This design was run with modified .lib files in place of the original ASAP7 PDK's. Gate delays, capacitances and power were changed (see the excerpt below), so these are not the results of the original ASAP7. The PDK's .lef, .gds and wire RC files are unchanged.

### config.mk
export PLATFORM = asap7
export DESIGN_NAME = cam_bringup_seq
export DESIGN_NICKNAME = d
export VERILOG_FILES = /design/src/rtl/cam_bringup_seq.sv
export SDC_FILE = /design/constraint.sdc
export NUM_CORES = 1
export LEC_CHECK = 0
export BUFFER_PORTS_ARGS = -buffer_cell BUFx2_ASAP7_75t_R
export CORE_UTILIZATION = 62
export CORNER = TC
export CTS_BUF_LIST = BUFx4_ASAP7_75t_R
export CTS_CLUSTER_DIAMETER = 20
export DETAILED_ROUTE_END_ITERATION = 10
export PLACE_DENSITY = 0.83
export SYNTH_ARGS = -nofsm -noshare
export SYNTH_HDL_FRONTEND = slang
export SYNTH_SLANG_ARGS = --single-unit
export TC_NLDM_LIB_FILES = /design/modified/asap7sc7p5t_AO_RVT_TT_nldm_211120.lib /design/modified/asap7sc7p5t_INVBUF_RVT_TT_nldm_220122.lib /design/modified/asap7sc7p5t_OA_RVT_TT_nldm_211120.lib /design/modified/asap7sc7p5t_SIMPLE_RVT_TT_nldm_211120.lib /design/modified/asap7sc7p5t_SEQ_RVT_TT_nldm_220123.lib
export TNS_END_PERCENT = 5
### constraint.sdc
# times in ps, capacitances in fF
create_clock -name i_clk -period 280 [get_ports i_clk]
set_input_delay 0 -clock i_clk [delete_from_list [all_inputs] [get_ports i_clk]]
set_output_delay 0 -clock i_clk [all_outputs]
set_load 1 [all_outputs]
### src/rtl/cam_bringup_seq.sv
// cam_bringup_seq: power-up and bring-up sequencer for the OV5642 camera path.
// Walks the sensor through power-down, reset and boot delays, kicks the SCCB
// init engine, then waits for live frames (synced vsync edges) before enabling
// the video datapath. Failures trigger a full power cycle up to MAX_RETRIES
// times, after which a sticky failure is reported.
// Optional build macro CAM_BRINGUP_WATCHDOG_EN: supervise vsync while in RUN
// and treat a lost frame stream as a failure.
module cam_bringup_seq #(
    parameter int PWDN_CYC         = 100000,
    parameter int RST_CYC          = 100000,
    parameter int BOOT_CYC         = 2000000,
    parameter int INIT_TIMEOUT_CYC = 50000000,
    parameter int VSYNC_FRAMES     = 2,
    parameter int MAX_RETRIES      = 3,
    parameter int CNT_W            = 26
) (
    input  logic       i_clk,
    input  logic       i_rst,
    input  logic       i_enable,
    input  logic       i_sccb_done,
    input  logic       i_sccb_error,
    input  logic       i_dvp_vsync,
    output logic       o_cam_pwdn,
    output logic       o_cam_resetb,
    output logic       o_sccb_rst,
    output logic       o_sccb_start,
    output logic       o_video_en,
    output logic       o_fail,
    output logic [1:0] o_retry_cnt,
    output logic [3:0] o_state
);

    typedef enum logic [3:0] {
        S_IDLE        = 4'd0,
        S_PWDN        = 4'd1,
        S_RESET       = 4'd2,
        S_BOOT        = 4'd3,
        S_START       = 4'd4,
        S_WAIT_INIT   = 4'd5,
        S_WAIT_FRAMES = 4'd6,
        S_RUN         = 4'd7,
        S_FAIL        = 4'd8
    } state_t;

    localparam int FRM_W = (VSYNC_FRAMES > 1) ? $clog2(VSYNC_FRAMES) : 1;
    localparam logic [1:0]       RETRY_LIMIT = 2'(MAX_RETRIES);
    localparam logic [FRM_W-1:0] LAST_FRAME  = FRM_W'(VSYNC_FRAMES - 1);

    state_t           state;
    state_t           next_state;
    logic [CNT_W-1:0] timer;
    logic [CNT_W-1:0] timer_nxt;
    logic             timer_done;
    logic [FRM_W-1:0] frm_cnt;
    logic [FRM_W-1:0] frm_nxt;
    logic [1:0]       retry_nxt;
    logic             fail_evt;
    logic             pwdn_nxt;
    logic             resetb_nxt;
    logic             sccb_rst_nxt;
    logic             start_nxt;
    logic             video_nxt;
    logic             fail_nxt;
    logic             vs_meta;
    logic             vs_sync;
    logic             vs_prev;
    logic             vs_edge;

    // Timer reload value on entry: a timed state lasts exactly N cycles,
    // so the counter starts at N-1 and the state exits when it reads zero.
    function automatic logic [CNT_W-1:0] load_val(input state_t s);
        case (s)
            S_PWDN:                           return CNT_W'(PWDN_CYC - 1);
            S_RESET:                          return CNT_W'(RST_CYC - 1);
            S_BOOT:                           return CNT_W'(BOOT_CYC - 1);
            S_WAIT_INIT, S_WAIT_FRAMES, S_RUN: return CNT_W'(INIT_TIMEOUT_CYC - 1);
            default:                          return '0;
        endcase
    endfunction

    assign timer_done = (timer == '0);
    assign o_state    = state;

    // Two-flop vsync synchronizer followed by a registered rising-edge detect.
    always_ff @(posedge i_clk) begin
        if (i_rst) begin
            vs_meta <= 1'b0;
            vs_sync <= 1'b0;
            vs_prev <= 1'b0;
            vs_edge <= 1'b0;
        end else begin
            vs_meta <= i_dvp_vsync;
            vs_sync <= vs_meta;
            vs_prev <= vs_sync;
            vs_edge <= vs_sync & ~vs_prev;
        end
    end

    // Next-state, timer/frame/retry bookkeeping and output decode.
    always_comb begin
        next_state = state;
        timer_nxt  = timer_done ? timer : timer - CNT_W'(1);
        frm_nxt    = frm_cnt;
        retry_nxt  = o_retry_cnt;
        fail_evt   = 1'b0;

        case (state)
            S_IDLE:  if (i_enable) next_state = S_PWDN;
            S_PWDN:  if (timer_done) next_state = S_RESET;
            S_RESET: if (timer_done) next_state = S_BOOT;
            S_BOOT:  if (timer_done) next_state = S_START;
            S_START: next_state = S_WAIT_INIT;
            S_WAIT_INIT: begin
                // Error outranks done when both are flagged together.
                if (i_sccb_error)     fail_evt   = 1'b1;
                else if (i_sccb_done) next_state = S_WAIT_FRAMES;
                else if (timer_done)  fail_evt   = 1'b1;
            end
            S_WAIT_FRAMES: begin
                if (vs_edge) begin
                    if (frm_cnt == LAST_FRAME) next_state = S_RUN;
                    else                       frm_nxt    = frm_cnt + FRM_W'(1);
                end else if (timer_done) begin
                    fail_evt = 1'b1;
                end
            end
            S_RUN: begin
`ifdef CAM_BRINGUP_WATCHDOG_EN
                // Every live frame re-arms the watchdog; silence means lost video.
                if (vs_edge)         timer_nxt = load_val(S_RUN);
                else if (timer_done) fail_evt  = 1'b1;
`endif
            end
            S_FAIL:  next_state = S_FAIL;
            default: next_state = S_IDLE;
        endcase

        if (fail_evt) begin
            if (o_retry_cnt < RETRY_LIMIT) begin
                retry_nxt  = o_retry_cnt + 2'd1;
                next_state = S_PWDN;
            end else begin
                next_state = S_FAIL;
            end
        end

        // Dropping enable aborts from anywhere, including mid-timer and RUN.
        if (!i_enable) next_state = S_IDLE;
        if (next_state == S_IDLE) retry_nxt = '0;

        if (next_state != state) begin
            timer_nxt = load_val(next_state);
            frm_nxt   = '0;
        end

        // Outputs are decoded from the next state so the registered copies
        // line up with the state register.
        pwdn_nxt     = (next_state inside {S_IDLE, S_PWDN, S_FAIL});
        resetb_nxt   = (next_state inside {S_BOOT, S_START, S_WAIT_INIT, S_WAIT_FRAMES, S_RUN});
        sccb_rst_nxt = (next_state inside {S_IDLE, S_PWDN, S_RESET, S_BOOT, S_FAIL});
        start_nxt    = (next_state == S_START);
        video_nxt    = (next_state == S_RUN);
        fail_nxt     = (next_state == S_FAIL);
    end

    // State register plus registered outputs.
    always_ff @(posedge i_clk) begin
        if (i_rst) begin
            state        <= S_IDLE;
            timer        <= '0;
            frm_cnt      <= '0;
            o_retry_cnt  <= '0;
            o_cam_pwdn   <= 1'b1;
            o_cam_resetb <= 1'b0;
            o_sccb_rst   <= 1'b1;
            o_sccb_start <= 1'b0;
            o_video_en   <= 1'b0;
            o_fail       <= 1'b0;
        end else begin
            state        <= next_state;
            timer        <= timer_nxt;
            frm_cnt      <= frm_nxt;
            o_retry_cnt  <= retry_nxt;
            o_cam_pwdn   <= pwdn_nxt;
            o_cam_resetb <= resetb_nxt;
            o_sccb_rst   <= sccb_rst_nxt;
            o_sccb_start <= start_nxt;
            o_video_en   <= video_nxt;
            o_fail       <= fail_nxt;
        end
    end

endmodule

### asap7_excerpts/config.mk
# From asap7/config.mk (excerpt)
# A value set with ?= is a default, which the design's own settings replace.
export DONT_USE_CELLS          = *x1p*_ASAP7* *xp*_ASAP7*
export DONT_USE_CELLS          += SDF* ICG*
export PLACE_DENSITY ?= 0.60
export MIN_ROUTING_LAYER       ?= M2
export MIN_CLK_ROUTING_LAYER   ?= M4
export MAX_ROUTING_LAYER       ?= M7
### asap7_excerpts/tech.lef
# From asap7/lef/asap7_tech_1x_201209.lef (excerpt)
LAYER M2
  TYPE ROUTING ;
  DIRECTION HORIZONTAL ;
  WIDTH 0.018 ;
  PITCH 0.045 0.036 ;
END M2
LAYER M3
  TYPE ROUTING ;
  DIRECTION VERTICAL ;
  PITCH 0.036 ;
  WIDTH 0.018 ;
END M3
LAYER M4
  TYPE ROUTING ;
  DIRECTION HORIZONTAL ;
  PITCH 0.048 ;
  WIDTH 0.024 ;
END M4
LAYER M5
  TYPE ROUTING ;
  DIRECTION VERTICAL ;
  PITCH 0.048 ;
  WIDTH 0.024 ;
END M5
LAYER M6
  TYPE ROUTING ;
  DIRECTION HORIZONTAL ;
  PITCH 0.064 ;
  WIDTH 0.032 ;
END M6
LAYER M7
  TYPE ROUTING ;
  DIRECTION VERTICAL ;
  PITCH 0.064 ;
  WIDTH 0.032 ;
  TYPE ROUTING ;
  DIRECTION VERTICAL ;
END M7
# From asap7/lef/asap7sc7p5t_28_R_1x_220121a.lef (excerpt)
SITE asap7sc7p5t
  CLASS CORE ;
  SIZE 0.054 BY 0.270 ;
END asap7sc7p5t
### asap7_excerpts/setRC.tcl
# From asap7/setRC.tcl (excerpt)
# kohm/um and fF/um, for estimates until the routed wires are extracted.
set_layer_rc -layer M2 -resistance 4.62311E-02 -capacitance 1.84542E-01
set_layer_rc -layer M3 -resistance 3.63251E-02 -capacitance 1.53955E-01
set_layer_rc -layer M4 -resistance 2.03083E-02 -capacitance 1.89434E-01
set_layer_rc -layer M5 -resistance 1.93005E-02 -capacitance 1.71593E-01
set_layer_rc -layer M6 -resistance 1.18619E-02 -capacitance 1.76146E-01
set_layer_rc -layer M7 -resistance 1.25311E-02 -capacitance 1.47030E-01
set_wire_rc -signal -resistance 3.23151E-02 -capacitance 1.73323E-01
set_wire_rc -clock -resistance 5.13971E-02 -capacitance 1.44549E-01
### asap7_excerpts/modified/cells.lib
/* modified .lib: these are not the original PDK's values */
/* Excerpt of the modified library that the flow read. It holds, for a selection of cell families,
   the type with the most instances after synthesis of run 1. It also covers part of the worst setup
   path after synthesis of run 1. Some of that path's arcs have their delay table, with only the
   index points near the path's slews and loads. Where several tables fit an arc's edges, the
   slowest sets its delay; tables that set no delay on this path are left out. The other tables are
   samples, cut to their first index points. Units and nominal conditions, the same in each file,
   are given once. Everything else is left out. */
/* /design/modified/asap7sc7p5t_AO_RVT_TT_nldm_211120.lib (modified) */
library (asap7sc7p5t_AO_RVT_TT_nldm_211120) {
  delay_model : table_lookup;
  capacitive_load_unit (1,ff);
  leakage_power_unit : "1pW";
  time_unit : "1ps";
  voltage_unit : "1V";
  nom_voltage : 0.7;
  lu_table_template (delay_template_7x7_x1) {
    variable_1 : input_net_transition;
    variable_2 : total_output_net_capacitance;
  }
  cell (AO21x1_ASAP7_75t_R) {
    area : 0.08748;
    leakage_power () {
      value : 59.4532;
    }
    pin (Y) {
      direction : output;
      function : "(A1 * A2) + (B)";
    }
    pin (A1) {
      direction : input;
      capacitance : 0.45038;
    }
    pin (A2) {
      direction : input;
      capacitance : 0.461716;
    }
    pin (B) {
      direction : input;
      capacitance : 0.462297;
    }
  }
  cell (AOI21x1_ASAP7_75t_R) {
    area : 0.11664;
    pin (Y) {
      direction : output;
      function : "(!A1 * !B) + (!A2 * !B)";
      timing () {
        related_pin : "A1";
        timing_sense : negative_unate;
        timing_type : combinational;
        cell_rise (delay_template_7x7_x1) {
          index_1 ("5, 10");
          index_2 ("2.88, 5.76, 11.52");
          values ( \
            "11.05, 17.7786, 31.1568", \
            "11.8394, 18.6013, 32.0039" \
          );
        }
      }
    }
    pin (A1) {
      direction : input;
      capacitance : 0.901141;
    }
    pin (A2) {
      direction : input;
      capacitance : 0.780264;
    }
    pin (B) {
      direction : input;
      capacitance : 0.91884;
    }
  }
}
/* /design/modified/asap7sc7p5t_INVBUF_RVT_TT_nldm_220122.lib (modified) */
library (asap7sc7p5t_INVBUF_RVT_TT_nldm_211120) {
  lu_table_template (delay_template_7x7_x1) {
    variable_1 : input_net_transition;
    variable_2 : total_output_net_capacitance;
  }
  cell (BUFx6f_ASAP7_75t_R) {
    area : 0.1458;
    leakage_power () {
      value : 200.543;
    }
    pin (Y) {
      direction : output;
      function : "A";
      timing () {
        related_pin : "A";
        timing_sense : positive_unate;
        timing_type : combinational;
        cell_rise (delay_template_7x7_x1) {
          index_1 ("10, 20");
          index_2 ("5.76, 11.52, 23.04");
          values ( \
            "16.1993, 19.8617, 26.6958", \
            "19.0337, 22.6809, 29.5088" \
          );
        }
      }
    }
    pin (A) {
      direction : input;
      capacitance : 1.0465;
    }
  }
  cell (INVx1_ASAP7_75t_R) {
    area : 0.04374;
    leakage_power () {
      value : 27.1142;
    }
    pin (Y) {
      direction : output;
      function : "!A";
      timing () {
        related_pin : "A";
        timing_sense : negative_unate;
        timing_type : combinational;
        cell_rise (delay_template_7x7_x1) {
          index_1 ("5, 10");
          index_2 ("0.72, 1.44, 2.88");
          values ( \
            "4.76593, 6.79046, 10.7471", \
            "6.00256, 8.01497, 11.9459" \
          );
        }
      }
    }
    pin (A) {
      direction : input;
      capacitance : 0.60133;
    }
  }
}
/* /design/modified/asap7sc7p5t_OA_RVT_TT_nldm_211120.lib (modified) */
library (asap7sc7p5t_OA_RVT_TT_nldm_211120) {
  lu_table_template (delay_template_7x7_x1) {
    variable_1 : input_net_transition;
    variable_2 : total_output_net_capacitance;
  }
  cell (OA211x2_ASAP7_75t_R) {
    area : 0.11664;
    pin (Y) {
      direction : output;
      function : "(A1 * B * C) + (A2 * B * C)";
      timing () {
        related_pin : "B";
        timing_sense : positive_unate;
        timing_type : combinational;
        when : "(A1 * A2 * C)";
        cell_fall (delay_template_7x7_x1) {
          index_1 ("5, 10");
          index_2 ("1.44, 2.88");
          values ( \
            "20.7031, 23.0685", \
            "21.7329, 24.1181" \
          );
        }
      }
    }
    pin (A1) {
      direction : input;
      capacitance : 0.512497;
    }
    pin (A2) {
      direction : input;
      capacitance : 0.542753;
    }
    pin (B) {
      direction : input;
      capacitance : 0.413503;
    }
    pin (C) {
      direction : input;
      capacitance : 0.424677;
    }
  }
  cell (OA21x2_ASAP7_75t_R) {
    area : 0.10206;
    leakage_power () {
      value : 110.25;
    }
    pin (Y) {
      direction : output;
      function : "(A1 * B) + (A2 * B)";
    }
    pin (A1) {
      direction : input;
      capacitance : 0.582418;
    }
    pin (A2) {
      direction : input;
      capacitance : 0.614136;
    }
    pin (B) {
      direction : input;
      capacitance : 0.601287;
    }
  }
}
/* /design/modified/asap7sc7p5t_SIMPLE_RVT_TT_nldm_211120.lib (modified) */
library (asap7sc7p5t_SIMPLE_RVT_TT_nldm_211120) {
  lu_table_template (delay_template_7x7_x1) {
    variable_1 : input_net_transition;
    variable_2 : total_output_net_capacitance;
  }
  power_lut_template (power_template_7x7_x1) {
    variable_1 : input_transition_time;
    variable_2 : total_output_net_capacitance;
  }
  cell (AND3x1_ASAP7_75t_R) {
    area : 0.08748;
    leakage_power () {
      value : 53.4028;
    }
    pin (Y) {
      direction : output;
      function : "(A * B * C)";
      internal_power () {
        related_pin : "C";
        rise_power (power_template_7x7_x1) {
          index_1 ("5, 10");
          index_2 ("0.72, 1.44");
          values ( \
            "0.100957, 0.105361", \
            "0.0976374, 0.10184" \
          );
        }
      }
    }
    pin (A) {
      direction : input;
      capacitance : 0.55437;
    }
    pin (B) {
      direction : input;
      capacitance : 0.519834;
    }
    pin (C) {
      direction : input;
      capacitance : 0.519153;
    }
  }
  cell (AND4x2_ASAP7_75t_R) {
    area : 0.11664;
    pin (Y) {
      direction : output;
      function : "(A * B * C * D)";
      timing () {
        related_pin : "A";
        timing_sense : positive_unate;
        timing_type : combinational;
        cell_rise (delay_template_7x7_x1) {
          index_1 ("10, 20, 40, 80");
          index_2 ("1.44, 2.88, 5.76");
          values ( \
            "20.9472, 23.8978, 28.6547", \
            "22.5317, 25.4746, 30.2263", \
            "26.1801, 29.0965, 33.8359", \
            "31.7271, 34.7074, 39.5497" \
          );
        }
      }
    }
    pin (A) {
      direction : input;
      capacitance : 0.558456;
    }
    pin (B) {
      direction : input;
      capacitance : 0.518086;
    }
    pin (C) {
      direction : input;
      capacitance : 0.515762;
    }
    pin (D) {
      direction : input;
      capacitance : 0.531867;
    }
  }
  cell (NAND2x1_ASAP7_75t_R) {
    area : 0.08748;
    leakage_power () {
      value : 42.8807;
    }
    pin (Y) {
      direction : output;
      function : "(!A) + (!B)";
    }
    pin (A) {
      direction : input;
      capacitance : 0.92087;
    }
    pin (B) {
      direction : input;
      capacitance : 0.921008;
    }
  }
  cell (NAND2x2_ASAP7_75t_R) {
    area : 0.1458;
    pin (Y) {
      direction : output;
      function : "(!A) + (!B)";
      timing () {
        related_pin : "A";
        timing_sense : negative_unate;
        timing_type : combinational;
        cell_fall (delay_template_7x7_x1) {
          index_1 ("5, 10, 20");
          index_2 ("1.44, 2.88");
          values ( \
            "5.43285, 6.97689", \
            "6.39409, 7.95474", \
            "7.68252, 9.51504" \
          );
        }
      }
    }
    pin (A) {
      direction : input;
      capacitance : 1.78751;
    }
    pin (B) {
      direction : input;
      capacitance : 1.89675;
    }
  }
  cell (NOR2x1_ASAP7_75t_R) {
    area : 0.08748;
    leakage_power () {
      value : 50.8789;
    }
    pin (Y) {
      direction : output;
      function : "(!A * !B)";
      timing () {
        related_pin : "A";
        timing_sense : negative_unate;
        timing_type : combinational;
        cell_rise (delay_template_7x7_x1) {
          index_1 ("5, 10, 20");
          index_2 ("0.72, 1.44");
          values ( \
            "5.7926, 7.54369", \
            "6.73104, 8.49596", \
            "8.22103, 10.1849" \
          );
        }
      }
    }
    pin (A) {
      direction : input;
      capacitance : 1.01137;
    }
    pin (B) {
      direction : input;
      capacitance : 1.02735;
    }
  }
  cell (OR4x1_ASAP7_75t_R) {
    area : 0.10206;
    leakage_power () {
      value : 39.9721;
    }
    pin (Y) {
      direction : output;
      function : "(A) + (B) + (C) + (D)";
      timing () {
        related_pin : "A";
        timing_sense : positive_unate;
        timing_type : combinational;
        cell_fall (delay_template_7x7_x1) {
          index_1 ("5, 10");
          index_2 ("0.72, 1.44, 2.88");
          values ( \
            "20.3255, 22.9388, 27.1491", \
            "20.8284, 23.433, 27.6638" \
          );
        }
      }
    }
    pin (A) {
      direction : input;
      capacitance : 0.584252;
    }
    pin (B) {
      direction : input;
      capacitance : 0.540818;
    }
    pin (C) {
      direction : input;
      capacitance : 0.536821;
    }
    pin (D) {
      direction : input;
      capacitance : 0.555887;
    }
  }
  cell (XNOR2x2_ASAP7_75t_R) {
    area : 0.16038;
    leakage_power () {
      value : 99.3455;
    }
    pin (Y) {
      direction : output;
      function : "(A * B) + (!A * !B)";
      timing () {
        related_pin : "A";
        timing_sense : positive_unate;
        timing_type : combinational;
        when : "B";
        cell_rise (delay_template_7x7_x1) {
          index_1 ("5, 10, 20");
          index_2 ("1.44, 2.88");
          values ( \
            "21.2269, 24.8092", \
            "22.3461, 25.928", \
            "24.5253, 28.0953" \
          );
        }
      }
      internal_power () {
        related_pin : "B";
        when : "!A";
        rise_power (power_template_7x7_x1) {
          index_1 ("5, 10, 20");
          index_2 ("1.44, 2.88");
          values ( \
            "0.636598, 0.646788", \
            "0.631452, 0.641219", \
            "0.623873, 0.63364" \
          );
        }
      }
    }
    pin (A) {
      direction : input;
      capacitance : 0.924022;
    }
    pin (B) {
      direction : input;
      capacitance : 0.893331;
    }
  }
}
/* /design/modified/asap7sc7p5t_SEQ_RVT_TT_nldm_220123.lib (modified) */
library (asap7sc7p5t_SEQ_RVT_TT_nldm_220123) {
  lu_table_template (delay_template_7x7) {
    variable_1 : input_net_transition;
    variable_2 : total_output_net_capacitance;
  }
  power_lut_template (passive_power_template_7x1) {
    variable_1 : input_transition_time;
  }
  cell (DFFHQNx1_ASAP7_75t_R) {
    area : 0.2916;
    leakage_power () {
      value : 128.653;
    }
    pin (QN) {
      direction : output;
      function : "IQN";
      timing () {
        related_pin : "CLK";
        timing_sense : non_unate;
        timing_type : rising_edge;
        cell_rise (delay_template_7x7) {
          index_1 ("5, 10");
          index_2 ("2.88, 5.76");
          values ( \
            "32.8322, 40.1514", \
            "33.7853, 41.1035" \
          );
        }
      }
    }
    pin (CLK) {
      direction : input;
      capacitance : 0.488978;
      internal_power () {
        when : "(!D * !QN)";
        fall_power (passive_power_template_7x1) {
          index_1 ("5, 10");
          values ( \
            "0.74025, 0.735822" \
          );
        }
      }
    }
    pin (D) {
      direction : input;
      capacitance : 0.575587;
    }
    ff (IQN,IQNN) {
      clocked_on : "CLK";
      next_state : "!D";
    }
  }
}
Results with the modified .lib:
* Yosys cells after proc, flatten, opt, wreduce, memory -nomap -nowiden
Index checks and enable logic that the tools add are counted.
Storage, ports and cells: latch bits 0, memory bits (writable) 0, input bits 6, memory bits (read-only) 0, word-level logic and storage cells 70, bits in registers 43, memories 0
Operators by class: multipliers 0, multiplexer cells 20, $lt $le $gt $ge 1, bitwise logic cells 2, reduce and logical (&&, ||, !) cells 12, div/mod/pow operators 0, shift-type cells 0, $add $sub $neg 3, equal/unequal tests 18
Operators by type and width (number):
- $pmux 26 s3 | 1
- $mux 26 | 2
- $mux 4 | 10
- $pmux 4 s9 | 1
- $eq 4x3->1 const B | 8
- $logic_not 26->1 | 1
- $sub 26x1->26 const B | 1
- $eq 4x2->1 const B | 4
- $reduce_bool 5->1 | 2
- $eq 4x1->1 const B | 2
- $eq 4x4->1 const B | 2
- $logic_not 4->1 | 2
- $reduce_or 2->1 | 3
- $mux 1 | 5
- $ne 4x4->1 | 1
- $reduce_and 2->1 | 2
- $reduce_bool 3->1 | 1
- $reduce_or 3->1 | 1
- $add 2x1->2 const B | 1
- $lt 2x2->1 const B | 1
- $ne 2x1->1 const B | 1
- $pmux 1 s2 | 1
- $add 1x1->1 const B | 1
- $and 1x1->1 | 1
- $not 1->1 | 1

* Logic depth before layout (Yosys ltp)
Gate-level depths: netlist of run 1.
word-level depth 11, gate-level depth with buffers 11

* Worst setup path before layout of run 1
Ideal clock, no wire load.
path type register to register, start point register timer[0], end point register timer[12], data arrival time 224.4 ps, period minus slack after synthesis 230.8 ps, cell stages (with the launch flop) 12, data required time 273.7 ps, setup slack 49.2 ps, buffers on the path 3, setup time 6.3 ps, path through DFFHQNx1 > AND4x2 > AND4x1 > BUFx6f > NAND2x2 > OR4x1 > AO22x1 > OA211x2 > BUFx6f > BUFx12f > AOI21x1 > OA21x2
Between the ends: longest elaborated chain between the ends 11
Ends and longest elaborated chain:
- from (decl) | RTL line 51 | logic [CNT_W-1:0] timer;
- from (signal assigned) | RTL line 181 | timer <= timer_nxt;
- $logic_not 26->1 | RTL line 81 | assign timer_done = (timer == '0);
- $mux 1 | RTL line 117, 123
- $mux 1 | RTL line 116 | else if (i_sccb_done) next_state = S_WAIT_FRAMES;
- $mux 1 | RTL line 115 | if (i_sccb_error) fail_evt = 1'b1;
- $pmux 1 s2 | RTL line 107 | case (state)
- $mux 4 | RTL line 138 | if (fail_evt) begin
- $mux 4 | RTL line 148 | if (!i_enable) next_state = S_IDLE;
- $eq 4x3->1, or another cell as far along | RTL line 72 | case (s)
- $reduce_or 3->1 / $reduce_or 2->1 (equally long branches)
- $pmux 26 s3 | RTL line 72
- $mux 26 | RTL line 151 | if (next_state != state) begin
Parallel ways exist; a longest one is shown, timed or not. The select of a mux whose other input is x is not followed. A chain may end at the register's enable or synchronous reset.

* Use of the excerpt's cells after synthesis of run 1
Cells by type:
- DFFHQNx1 | number 42, area 12.247 µm²
- AND3x1 | number 26, area 2.274 µm²
- XNOR2x2 | number 19, area 3.047 µm²
- INVx1 | number 19, area 0.831 µm²
- NAND2x1 | number 12, area 1.050 µm²
- AO21x1 | number 11, area 0.962 µm²
- AOI21x1 | number 9, area 1.050 µm²
- OA21x2 | number 9, area 0.919 µm²
- BUFx6f | number 8, area 1.166 µm²
- OA211x2 | number 8, area 0.933 µm²
- NOR2x1 | number 7, area 0.612 µm²
- OR4x1 | number 5, area 0.510 µm²
- AND4x2 | number 3, area 0.350 µm²
- NAND2x2 | number 1, area 0.146 µm²
- other types (24) | number 84, area 9.929 µm²
- all cells | number 263, area 36.027 µm²

* Cell delays on the worst setup path before layout of run 1
Ideal clock, no wire load.
Launch: path type register to register, launch clock arrival 0.0 ps
Arc by arc:
- DFFHQNx1 | pins CLK -> QN, edges rise -> rise, slew at the input 0.0 ps, fanout 6, output load 4.30 fF, arc delay 35.5 ps
- AND4x2 | pins A -> Y, edges rise -> rise, slew at the input 26.9 ps, fanout 3, output load 1.93 fF, arc delay 24.8 ps
- AND4x1 | pins C -> Y, edges rise -> rise, slew at the input 11.9 ps, fanout 1, output load 1.05 fF, arc delay 20.1 ps
- BUFx6f | pins A -> Y, edges rise -> rise, slew at the input 10.8 ps, fanout 8, output load 6.11 fF, arc delay 16.7 ps
- NAND2x2 | pins A -> Y, edges rise -> fall, slew at the input 11.4 ps, fanout 3, output load 1.60 fF, arc delay 6.8 ps
- OR4x1 | pins A -> Y, edges fall -> fall, slew at the input 9.2 ps, fanout 3, output load 1.73 fF, arc delay 24.2 ps
- AO22x1 | pins B1 -> Y, edges fall -> fall, slew at the input 13.5 ps, fanout 1, output load 0.41 fF, arc delay 15.5 ps
- OA211x2 | pins B -> Y, edges fall -> fall, slew at the input 5.6 ps, fanout 1, output load 1.05 fF, arc delay 20.2 ps
- BUFx6f | pins A -> Y, edges fall -> fall, slew at the input 8.4 ps, fanout 8, output load 6.25 fF, arc delay 16.9 ps
- BUFx12f | pins A -> Y, edges fall -> fall, slew at the input 10.1 ps, fanout 10, output load 5.40 fF, arc delay 15.5 ps
- AOI21x1 | pins A1 -> Y, edges fall -> rise, slew at the input 7.1 ps, fanout 7, output load 4.06 fF, arc delay 14.2 ps
- OA21x2 | pins B -> Y, edges rise -> rise, slew at the input 25.1 ps, fanout 1, output load 0.58 fF, arc delay 14.2 ps
End of the path: data arrival time 224.4 ps, data required time 273.7 ps, setup slack 49.2 ps

Results with the modified .lib:
==> results of run 1 <==
[power by group]
part	total, mW	switching [mW]	internal (mW)	leakage [nW]
logic	0.539	0.194	0.344	12.5
clock network	0.104	0.0598	0.0441	0.401
registers	0.380	0.0520	0.328	5.21
[metal layers]
metal / global-route usage / routed length [microns] / part of all wire / up-vias
M5: 0.0181 / 10 / 0.017 / 0
M2: 0.188 / 237 / 0.40 / 1338
M3: 0.171 / 298 / 0.50 / 113
M7: 0 / 0 / 0 / -
M6: 0 / 0 / 0 / 0
M1: - / - / - / 974
M4: 0.0233 / 52 / 0.087 / 14
[stage by stage]
step                       util  area, sq um
after floorplan               -         36.0
after global placement    0.670         36.9
after detailed placement  0.670         36.9
after CTS                 0.695         38.3
after global routing      0.695         38.3
final                     0.695         38.3
[area by class of cell]
class                   count  area, sq um
inverters                  21        0.948
fillers                   288         16.8
well taps                  54         1.57
flip-flops and latches     42         12.2
clock inverters             3        0.204
multi-input cells         185         20.9
clock buffers               5        0.510
repair buffers             26         1.90
[placed cells by master (no fill, tap or decap), drive strengths merged, types with 3 or more instances in the layout]
cell and count:
AND3 27, AO32 3, AND4 16, XNOR2 19
NAND2 13, OA211 8, INV 24, AO22 3
AO21 21, OA21 9, OR2 4, AOI21 9
AND2 16, OR3 4, DFFHQN 42, NOR2 7
AND5 6, BUF 31, OR4 5
[critical path: cells and delay by family, from the launching register on]
family / cells / cell delay, ps
buffers and inverters: 1 / 19
AO/OA/AOI/OAI: 4 / 93
AND/OR/NAND/NOR: 3 / 73
flip-flops: 1 / 50
[kinds of logic (layout without fill, tap and decap cells)]
kind of cell	count (synthesis)	after routing
simple gates	100	100
compound gates	64	64
buf+inv	36	55
flops	42	42
xor+xnor	21	21
[repair_timing]
item	in CTS	in global routing
resized for setup	0	0
hold buffers	9	0
endpoints found under the hold margin	21	0
setup buffers	0	0
[worst min path at each step]
stage / slack, ps / cells after the start / start / end
6_report: 4 / 5 / i_sccb_done / o_retry_cnt[0]
5_1_grt: 3 / 5 / i_sccb_done / o_retry_cnt[0]
4_1_cts: 2 / 5 / i_sccb_done / o_retry_cnt[0]
3_5_place_dp: 18 / 2 / i_dvp_vsync / vs_meta
3_3_place_gp: 18 / 2 / i_dvp_vsync / vs_meta
2_1_floorplan: 4 / 1 / i_dvp_vsync / vs_meta
==> results.cfg, run 1 <==
[timing]
tns_ps = 0
final_max_slew_viol_count = 0
worst_clock_skew_ps = 3.25
grt_setup_unrepaired = false
setup_violations = 0
final-hold-violation-count = 0
fin_crit_sh = 0.878
worst_slack_ps = 34.3
slew_headroom = 0.771
fmax_mhz = 4070
period_needed_ps = 246
holdWs_ps = 3.63
tightest_slew_ps = 73.3

[placed_design]
dp_cells = 319
gp_congestion = 0.530
io_buffers = 17
place_ws_ps = 38.6
post-dp-hpwl_microns = 441

[critical_path]
critPathMaxStageDelay_ps = 50
critPathKind = flop to flop
worstReg2RegEnd = timer[16]
cp-endpoint = timer[16]
cpMostUsedCell = OA211x2
startpoint = o_fail
r2r_setup_slack_ps = 34
crit_chain = INVx1 -> OR4x1 -> OA221x2 -> OA211x2 -> NOR3x1 -> OA211x2 -> AND3x2 -> AO32x1
critical-path-slowest-cell = DFFHQNx1
crit_path_start_kind = flop
cp_data_required_time_ps = 321
crit_fanout = 17
cp-end-kind = flop
ff2ff_path_depth = 8
reg2reg_from = o_fail
arrival_ps = 286

[global_routing]
grt_remaining_overflow = 0
grt_pass1_vias = 2232
grt_max_degree = 18
grtUsageTotal = 0.0828
grt_pass1_wl_microns = 965

[routing]
via_per_inst = 7.26
ant_nets = 0
drc = 0
totalWireLength_microns = 598
dr.pass1.iters = 3
vias = 2439
drt-initial-drc-count = 70
wl_per_cell_microns = 1.78

[yosys]
synth.most_common_cell = DFFHQNx1
synthFlopType = DFFHQNx1
netlist_area_sq_um = 36.0
yosysTopAreaCell = DFFHQNx1
synth_comb_area_leader = simple AND/OR/NAND/NOR gates
synth_common_cells = DFFHQNx1 (42), AND3x1 (26), INVx1 (19), XNOR2x2 (19), AND2x2 (16)
seq_area_frac_synth = 0.340
synth_top_area_frac = 0.340
synth.net_count = 269
synthCells = 263
ys_types = 38
synth_simple_gate_area_frac = 0.273
synth_fa_ha_area_frac = 0
synth_compound_area_frac = 0.214
synth_area_leaders = DFFHQNx1 (34%), XNOR2x2 (8.5%), AND3x1 (6.3%), AND2x2 (3.9%), AND4x1 (3.7%)
ys_ff_latch = 42
synthArstFlopShare = 0
syn_area_per_cell_sq_um = 0.137
synth_xor_area_frac = 0.0935
yosysWarnings = 1

[final_layout]
layout-drive-gt1-share = 0.408
nets = 287
area_growth_pct = 6.27
largest_reg_flops = 26
finalNonFillerCells = 336
regMostFlops = timer
diodes = 0

[clocking]
cts.sinks = 42
cts_buffer_depth = 2
path_clk_slew_ps = 22
clkLatencyLatePin_ps = 48
numCtsBuffers = 5
htreeDepth = 2
cts_root_buf = BUFx4
cts_tree = built

[die]
core_sq_um = 55.1
dieArea_sq_um = 92.6
die_y_microns = 9.62
num_io_pins = 18
die_width_microns = 9.62
start_util = 0.654
row_count = 27

[power_and_ir_drop]
total_power_mw = 1.02
leakage_nw = 18.1
powerDensity_nw_per_um2 = 26700
ir_drop_mv = 6.65

[run]
drv_cap = 0

[min_path]
hp-class = input port to flop

[outcome]
status = complete, no violations
No activity file was read; power rests on OpenSTA's default activity.
==> run 2, diff against run 1 <==
==> constraint.sdc (replaced) <==
# times in ps, capacitances in fF
create_clock -name i_clk -period 280 [get_ports i_clk]
set_input_delay 42 -clock i_clk [delete_from_list [all_inputs] [get_ports i_clk]]
set_output_delay 42 -clock i_clk [all_outputs]
set_load 1 [all_outputs]
Results with the modified .lib:
==> run 2 against run 1 <==
  * Global-route usage fell by 0.096 points
  * Clock power barely moved
  * Die area did not move
  * Critical endpoint unchanged
==> results.cfg, run 2 (synthesis results as in run 1) <==
[clocking]
postCtsSetupBuffers = 0
holdBufCountCts = 0
cts_tree = built
htreeDepth = 2
cts_root_buf = BUFx4
path_clk_slew_ps = 22
clkLatencyLatePin_ps = 48
cts.repair.resized = 0
numCtsBuffers = 5
cts_buffer_depth = 2
cts.sinks = 42

[critical_path]
critical-path-slowest-cell = DFFHQNx1
crit_path_start_kind = flop
r2r_setup_slack_ps = 33
path_delay_family = compound AO/OA/AOI/OAI gates
cpMostUsedCell = OA211x2
cp_data_required_time_ps = 321
startpoint = o_fail
critPathMaxStageDelay_ps = 51
crit_chain = INVx1 -> OR4x1 -> OA221x2 -> OA211x2 -> NOR3x1 -> OA211x2 -> AND3x2 -> AO32x1
cp-end-kind = flop
crit_fanout = 17
arrival_ps = 288
reg2reg_from = o_fail
critPathKind = flop to flop
critPathBufInv = 1

[min_path]
min-delay-start = i_dvp_vsync
hp-class = input port to flop

[global_routing]
grt_max_degree = 18
grt_pass1_vias = 2197
grt_pass1_wl_microns = 953
grtUsageTotal = 0.0818
grt_remaining_overflow = 0

[outcome]
status = complete, no violations

[final_layout]
final_common_cell = DFFHQNx1
area_growth_pct = 4.45
regMostFlops = timer
largest_reg_flops = 26
layout_common_cells = DFFHQNx1 (42), AND3x1 (26), INVx1 (19), XNOR2x2 (19), BUFx2 (17)
nets = 278
diodes = 0
layout-drive-gt1-share = 0.388

[timing]
worst_clock_skew_ps = 3.21
tns_ps = 0
grt_setup_unrepaired = false
setup_violations = 0
final-hold-violation-count = 0
final_max_slew_viol_count = 0
slew_headroom = 0.770
period_needed_ps = 247
fmax_mhz = 4050
fin_crit_sh = 0.882
tightest_slew_ps = 73.6

[routing]
vias = 2368
dr.pass1.iters = 3
totalWireLength_microns = 590
ant_nets = 0
drt-initial-drc-count = 69
drc = 0
via_per_inst = 7.24
wl_per_cell_microns = 1.80

[placed_design]
post-dp-hpwl_microns = 441
io_buffers = 17
gp_congestion = 0.530

[power_and_ir_drop]
leakage_nw = 17.7
powerDensity_nw_per_um2 = 27100
ir_drop_mv = 6.65
total_power_mw = 1.02

[die]
die_width_microns = 9.62
start_util = 0.654
num_io_pins = 18
core_sq_um = 55.1
dieArea_sq_um = 92.6
row_count = 27
die_y_microns = 9.62

[run]
drv_cap = 0
[run 2: cell count changes in the layout (fill, tap and decap cells not counted)]
cell   delta
BUFx2     -9
[run 2: through the flow]
stage | area [sq um] | setup slack (ps) | cells | hold WS [ps] | utilization
2_1_floorplan | 36.0 | 49.2 | 263 | 25.4 | -
4_1_cts | 37.6 | 36.3 | 327 | 8.75 | 0.683
3_5_place_dp | 36.9 | 38.6 | 319 | 27.0 | 0.670
6_report | 37.6 | 33.1 | 327 | 9.25 | 0.683
3_3_place_gp | 36.9 | 42.1 | 319 | 25.6 | 0.670
5_1_grt | 37.6 | 27.2 | 327 | 7.63 | 0.683
[run 2: final cells by class]
class / count / area (sq um)
fillers: 298 / 17.5
clock inverters: 3 / 0.204
well taps: 54 / 1.57
repair buffers: 17 / 1.24
flip-flops and latches: 42 / 12.2
inverters: 21 / 0.948
multi-input cells: 185 / 20.9
clock buffers: 5 / 0.510
[run 2: final timing paths]
path,endpoint,depth (start not counted)
worst max-delay path,timer[16],8
worst min register to register,vs_sync,1
worst max register to register,timer[16],8
worst min-delay path,vs_meta,2
[run 2: where the power goes]
group          internal, mW  leakage, nW  switching [mW]
clock network        0.0441        0.401          0.0602
registers             0.328         5.21          0.0520
logic                 0.342         12.1           0.193
total                 0.715         17.7           0.306
[run 2: routing by layer]
metal,wire length (microns),GRT usage
M3,291,0.167
M7,0,0
M4,50,0.0237
M2,237,0.188
M6,0,0
M5,10,0.0181
==> run 3, diff against run 2 <==
--- a/config.mk
+++ b/config.mk
@@ -6,12 +6,11 @@
 export NUM_CORES = 1
 export LEC_CHECK = 0
 export BUFFER_PORTS_ARGS = -buffer_cell BUFx2_ASAP7_75t_R
-export CORE_UTILIZATION = 62
+export CORE_UTILIZATION = 60
 export CORNER = TC
-export CTS_BUF_LIST = BUFx4_ASAP7_75t_R
 export CTS_CLUSTER_DIAMETER = 20
 export DETAILED_ROUTE_END_ITERATION = 10
-export PLACE_DENSITY = 0.83
+export PLACE_DENSITY = 0.81
 export SYNTH_ARGS = -nofsm -noshare
 export SYNTH_HDL_FRONTEND = slang
 export SYNTH_SLANG_ARGS = --single-unit
Results with the modified .lib:
==> run 3 against run 2 <==
  * Combinational power barely moved
  * Critical path depth did not move
  * Utilization fell by 3.8 points
  * Highest routed layer unchanged
  * Non-clock buffer count did not move
  * Global-route usage fell by 0.34 points
  * Via count rose by 0.63%
  * Sequential share of layout area barely moved
==> results.cfg, run 3 (synthesis results as in run 1) <==
[routing]
totalWireLength_microns = 590
wl_per_cell_microns = 1.79
ant_nets = 0
drt-initial-drc-count = 64
drc = 0
dr.pass1.iters = 3
vias = 2383
via_per_inst = 7.24

[placed_design]
gp_congestion = 0.537
place_ws_ps = 38.2
io_buffers = 17
post-dp-hpwl_microns = 443

[clocking]
postCtsSetupBuffers = 0
numCtsBuffers = 5
path_clk_slew_ps = 35
htreeDepth = 2
cts.repair.resized = 0
cts_buffer_depth = 2
cts_tree = built
cts_root_buf = BUFx2
holdBufCountCts = 0
cts.sinks = 42
clkLatencyLatePin_ps = 48

[critical_path]
cp_data_required_time_ps = 318
cpMostUsedCell = OA211x2
critPathMaxStageDelay_ps = 52
crit_fanout = 17
cp-end-kind = flop
arrival_ps = 285
crit_chain = INVx1 -> OR4x1 -> OA221x2 -> OA211x2 -> NOR3x1 -> OA211x2 -> AND3x2 -> AO32x1
critical-path-slowest-cell = DFFHQNx1
critPathKind = flop to flop
crit_path_start_kind = flop

[power_and_ir_drop]
leakage_nw = 17.7
powerDensity_nw_per_um2 = 27000
ir_drop_mv = 6.30

[timing]
worst_clock_skew_ps = 5.98
worst_slack_ps = 33.5
setup_violations = 0
final_max_slew_viol_count = 0
tns_ps = 0
final-hold-violation-count = 0
fin_crit_sh = 0.880
fmax_mhz = 4060
slew_headroom = 0.774
tightest_slew_ps = 72.4
period_needed_ps = 247
grt_setup_unrepaired = false

[min_path]
hp-class = input port to flop

[global_routing]
grt_pass1_vias = 2147
grt_max_degree = 18
groute.layer.m4.usage = 0.0228
m2_usage = 0.183
busiest_layer = M2
grt_pass1_wl_microns = 973
grtUsageTotal = 0.0785
grt_remaining_overflow = 0
m3_usage = 0.158

[die]
die_y_microns = 9.75
row_count = 28
die_width_microns = 9.75
core_sq_um = 58.4
start_util = 0.617
num_io_pins = 18
dieArea_sq_um = 95.0

[final_layout]
layout_common_cells = DFFHQNx1 (42), AND3x1 (26), BUFx2 (22)
final_common_cell = DFFHQNx1
area_growth_pct = 4.49
diodes = 0
utilization = 0.645
largest_reg_flops = 26
nets = 278
regMostFlops = timer
layout-drive-gt1-share = 0.388

[outcome]
status = complete, no violations

[run]
drv_cap = 0
==> run 3: metal layers <==
layer,wire [microns],part of all wire
M4,51,0.086
M3,297,0.50
M2,233,0.39
M6,0,0
M5,8,0.014
M7,0,0
==> run 3: area by class of cell <==
| type | count | area [sq um] |
|---|---|---|
| Multi-Input combinational cell | 185 | 20.9 |
| Fill cell | 312 | 20.7 |
| Sequential cell | 42 | 12.2 |
| Tap cell | 56 | 1.63 |
| Timing Repair Buffer | 17 | 1.24 |
| Inverter | 21 | 0.948 |
| Clock buffer | 6 | 0.510 |
| Clock inverter | 2 | 0.160 |
==> run 3: final timing paths <==
check | slack, ps | end | from | depth (start not counted)
setup / recovery | 33 | timer[9] | o_fail | 8
hold / removal | 8 | vs_meta | i_dvp_vsync | 2
setup reg to reg | 33 | timer[9] | o_fail | 8
hold reg to reg | 25 | vs_sync | vs_meta | 1
==> run 3: metrics by stage <==
step / power (mW) / cells / hold WS (ps) / cell area [sq um]
2_1_floorplan: 0.926 / 263 / 25.4 / 36.0
3_3_place_gp: 0.918 / 321 / 25.6 / 37.0
3_5_place_dp: 0.924 / 321 / 26.5 / 37.0
4_1_cts: 1.01 / 329 / 7.74 / 37.6
5_1_grt: 1.04 / 329 / 5.11 / 37.6
6_report: 1.01 / 329 / 8.30 / 37.6
==> run 3: where the power goes <==
part	internal [mW]	leakage [nW]	switching [mW]
Clock	0.0376	0.362	0.0622
Combinational	0.342	12.1	0.193
Sequential	0.327	5.21	0.0517
==> run 3: worst max-delay path: cells and delay by family, from the launching register on <==
kind | cells | cell delay [ps]
compound gates | 4 | 93
flops | 1 | 52
simple gates | 3 | 73
buf+inv | 1 | 19
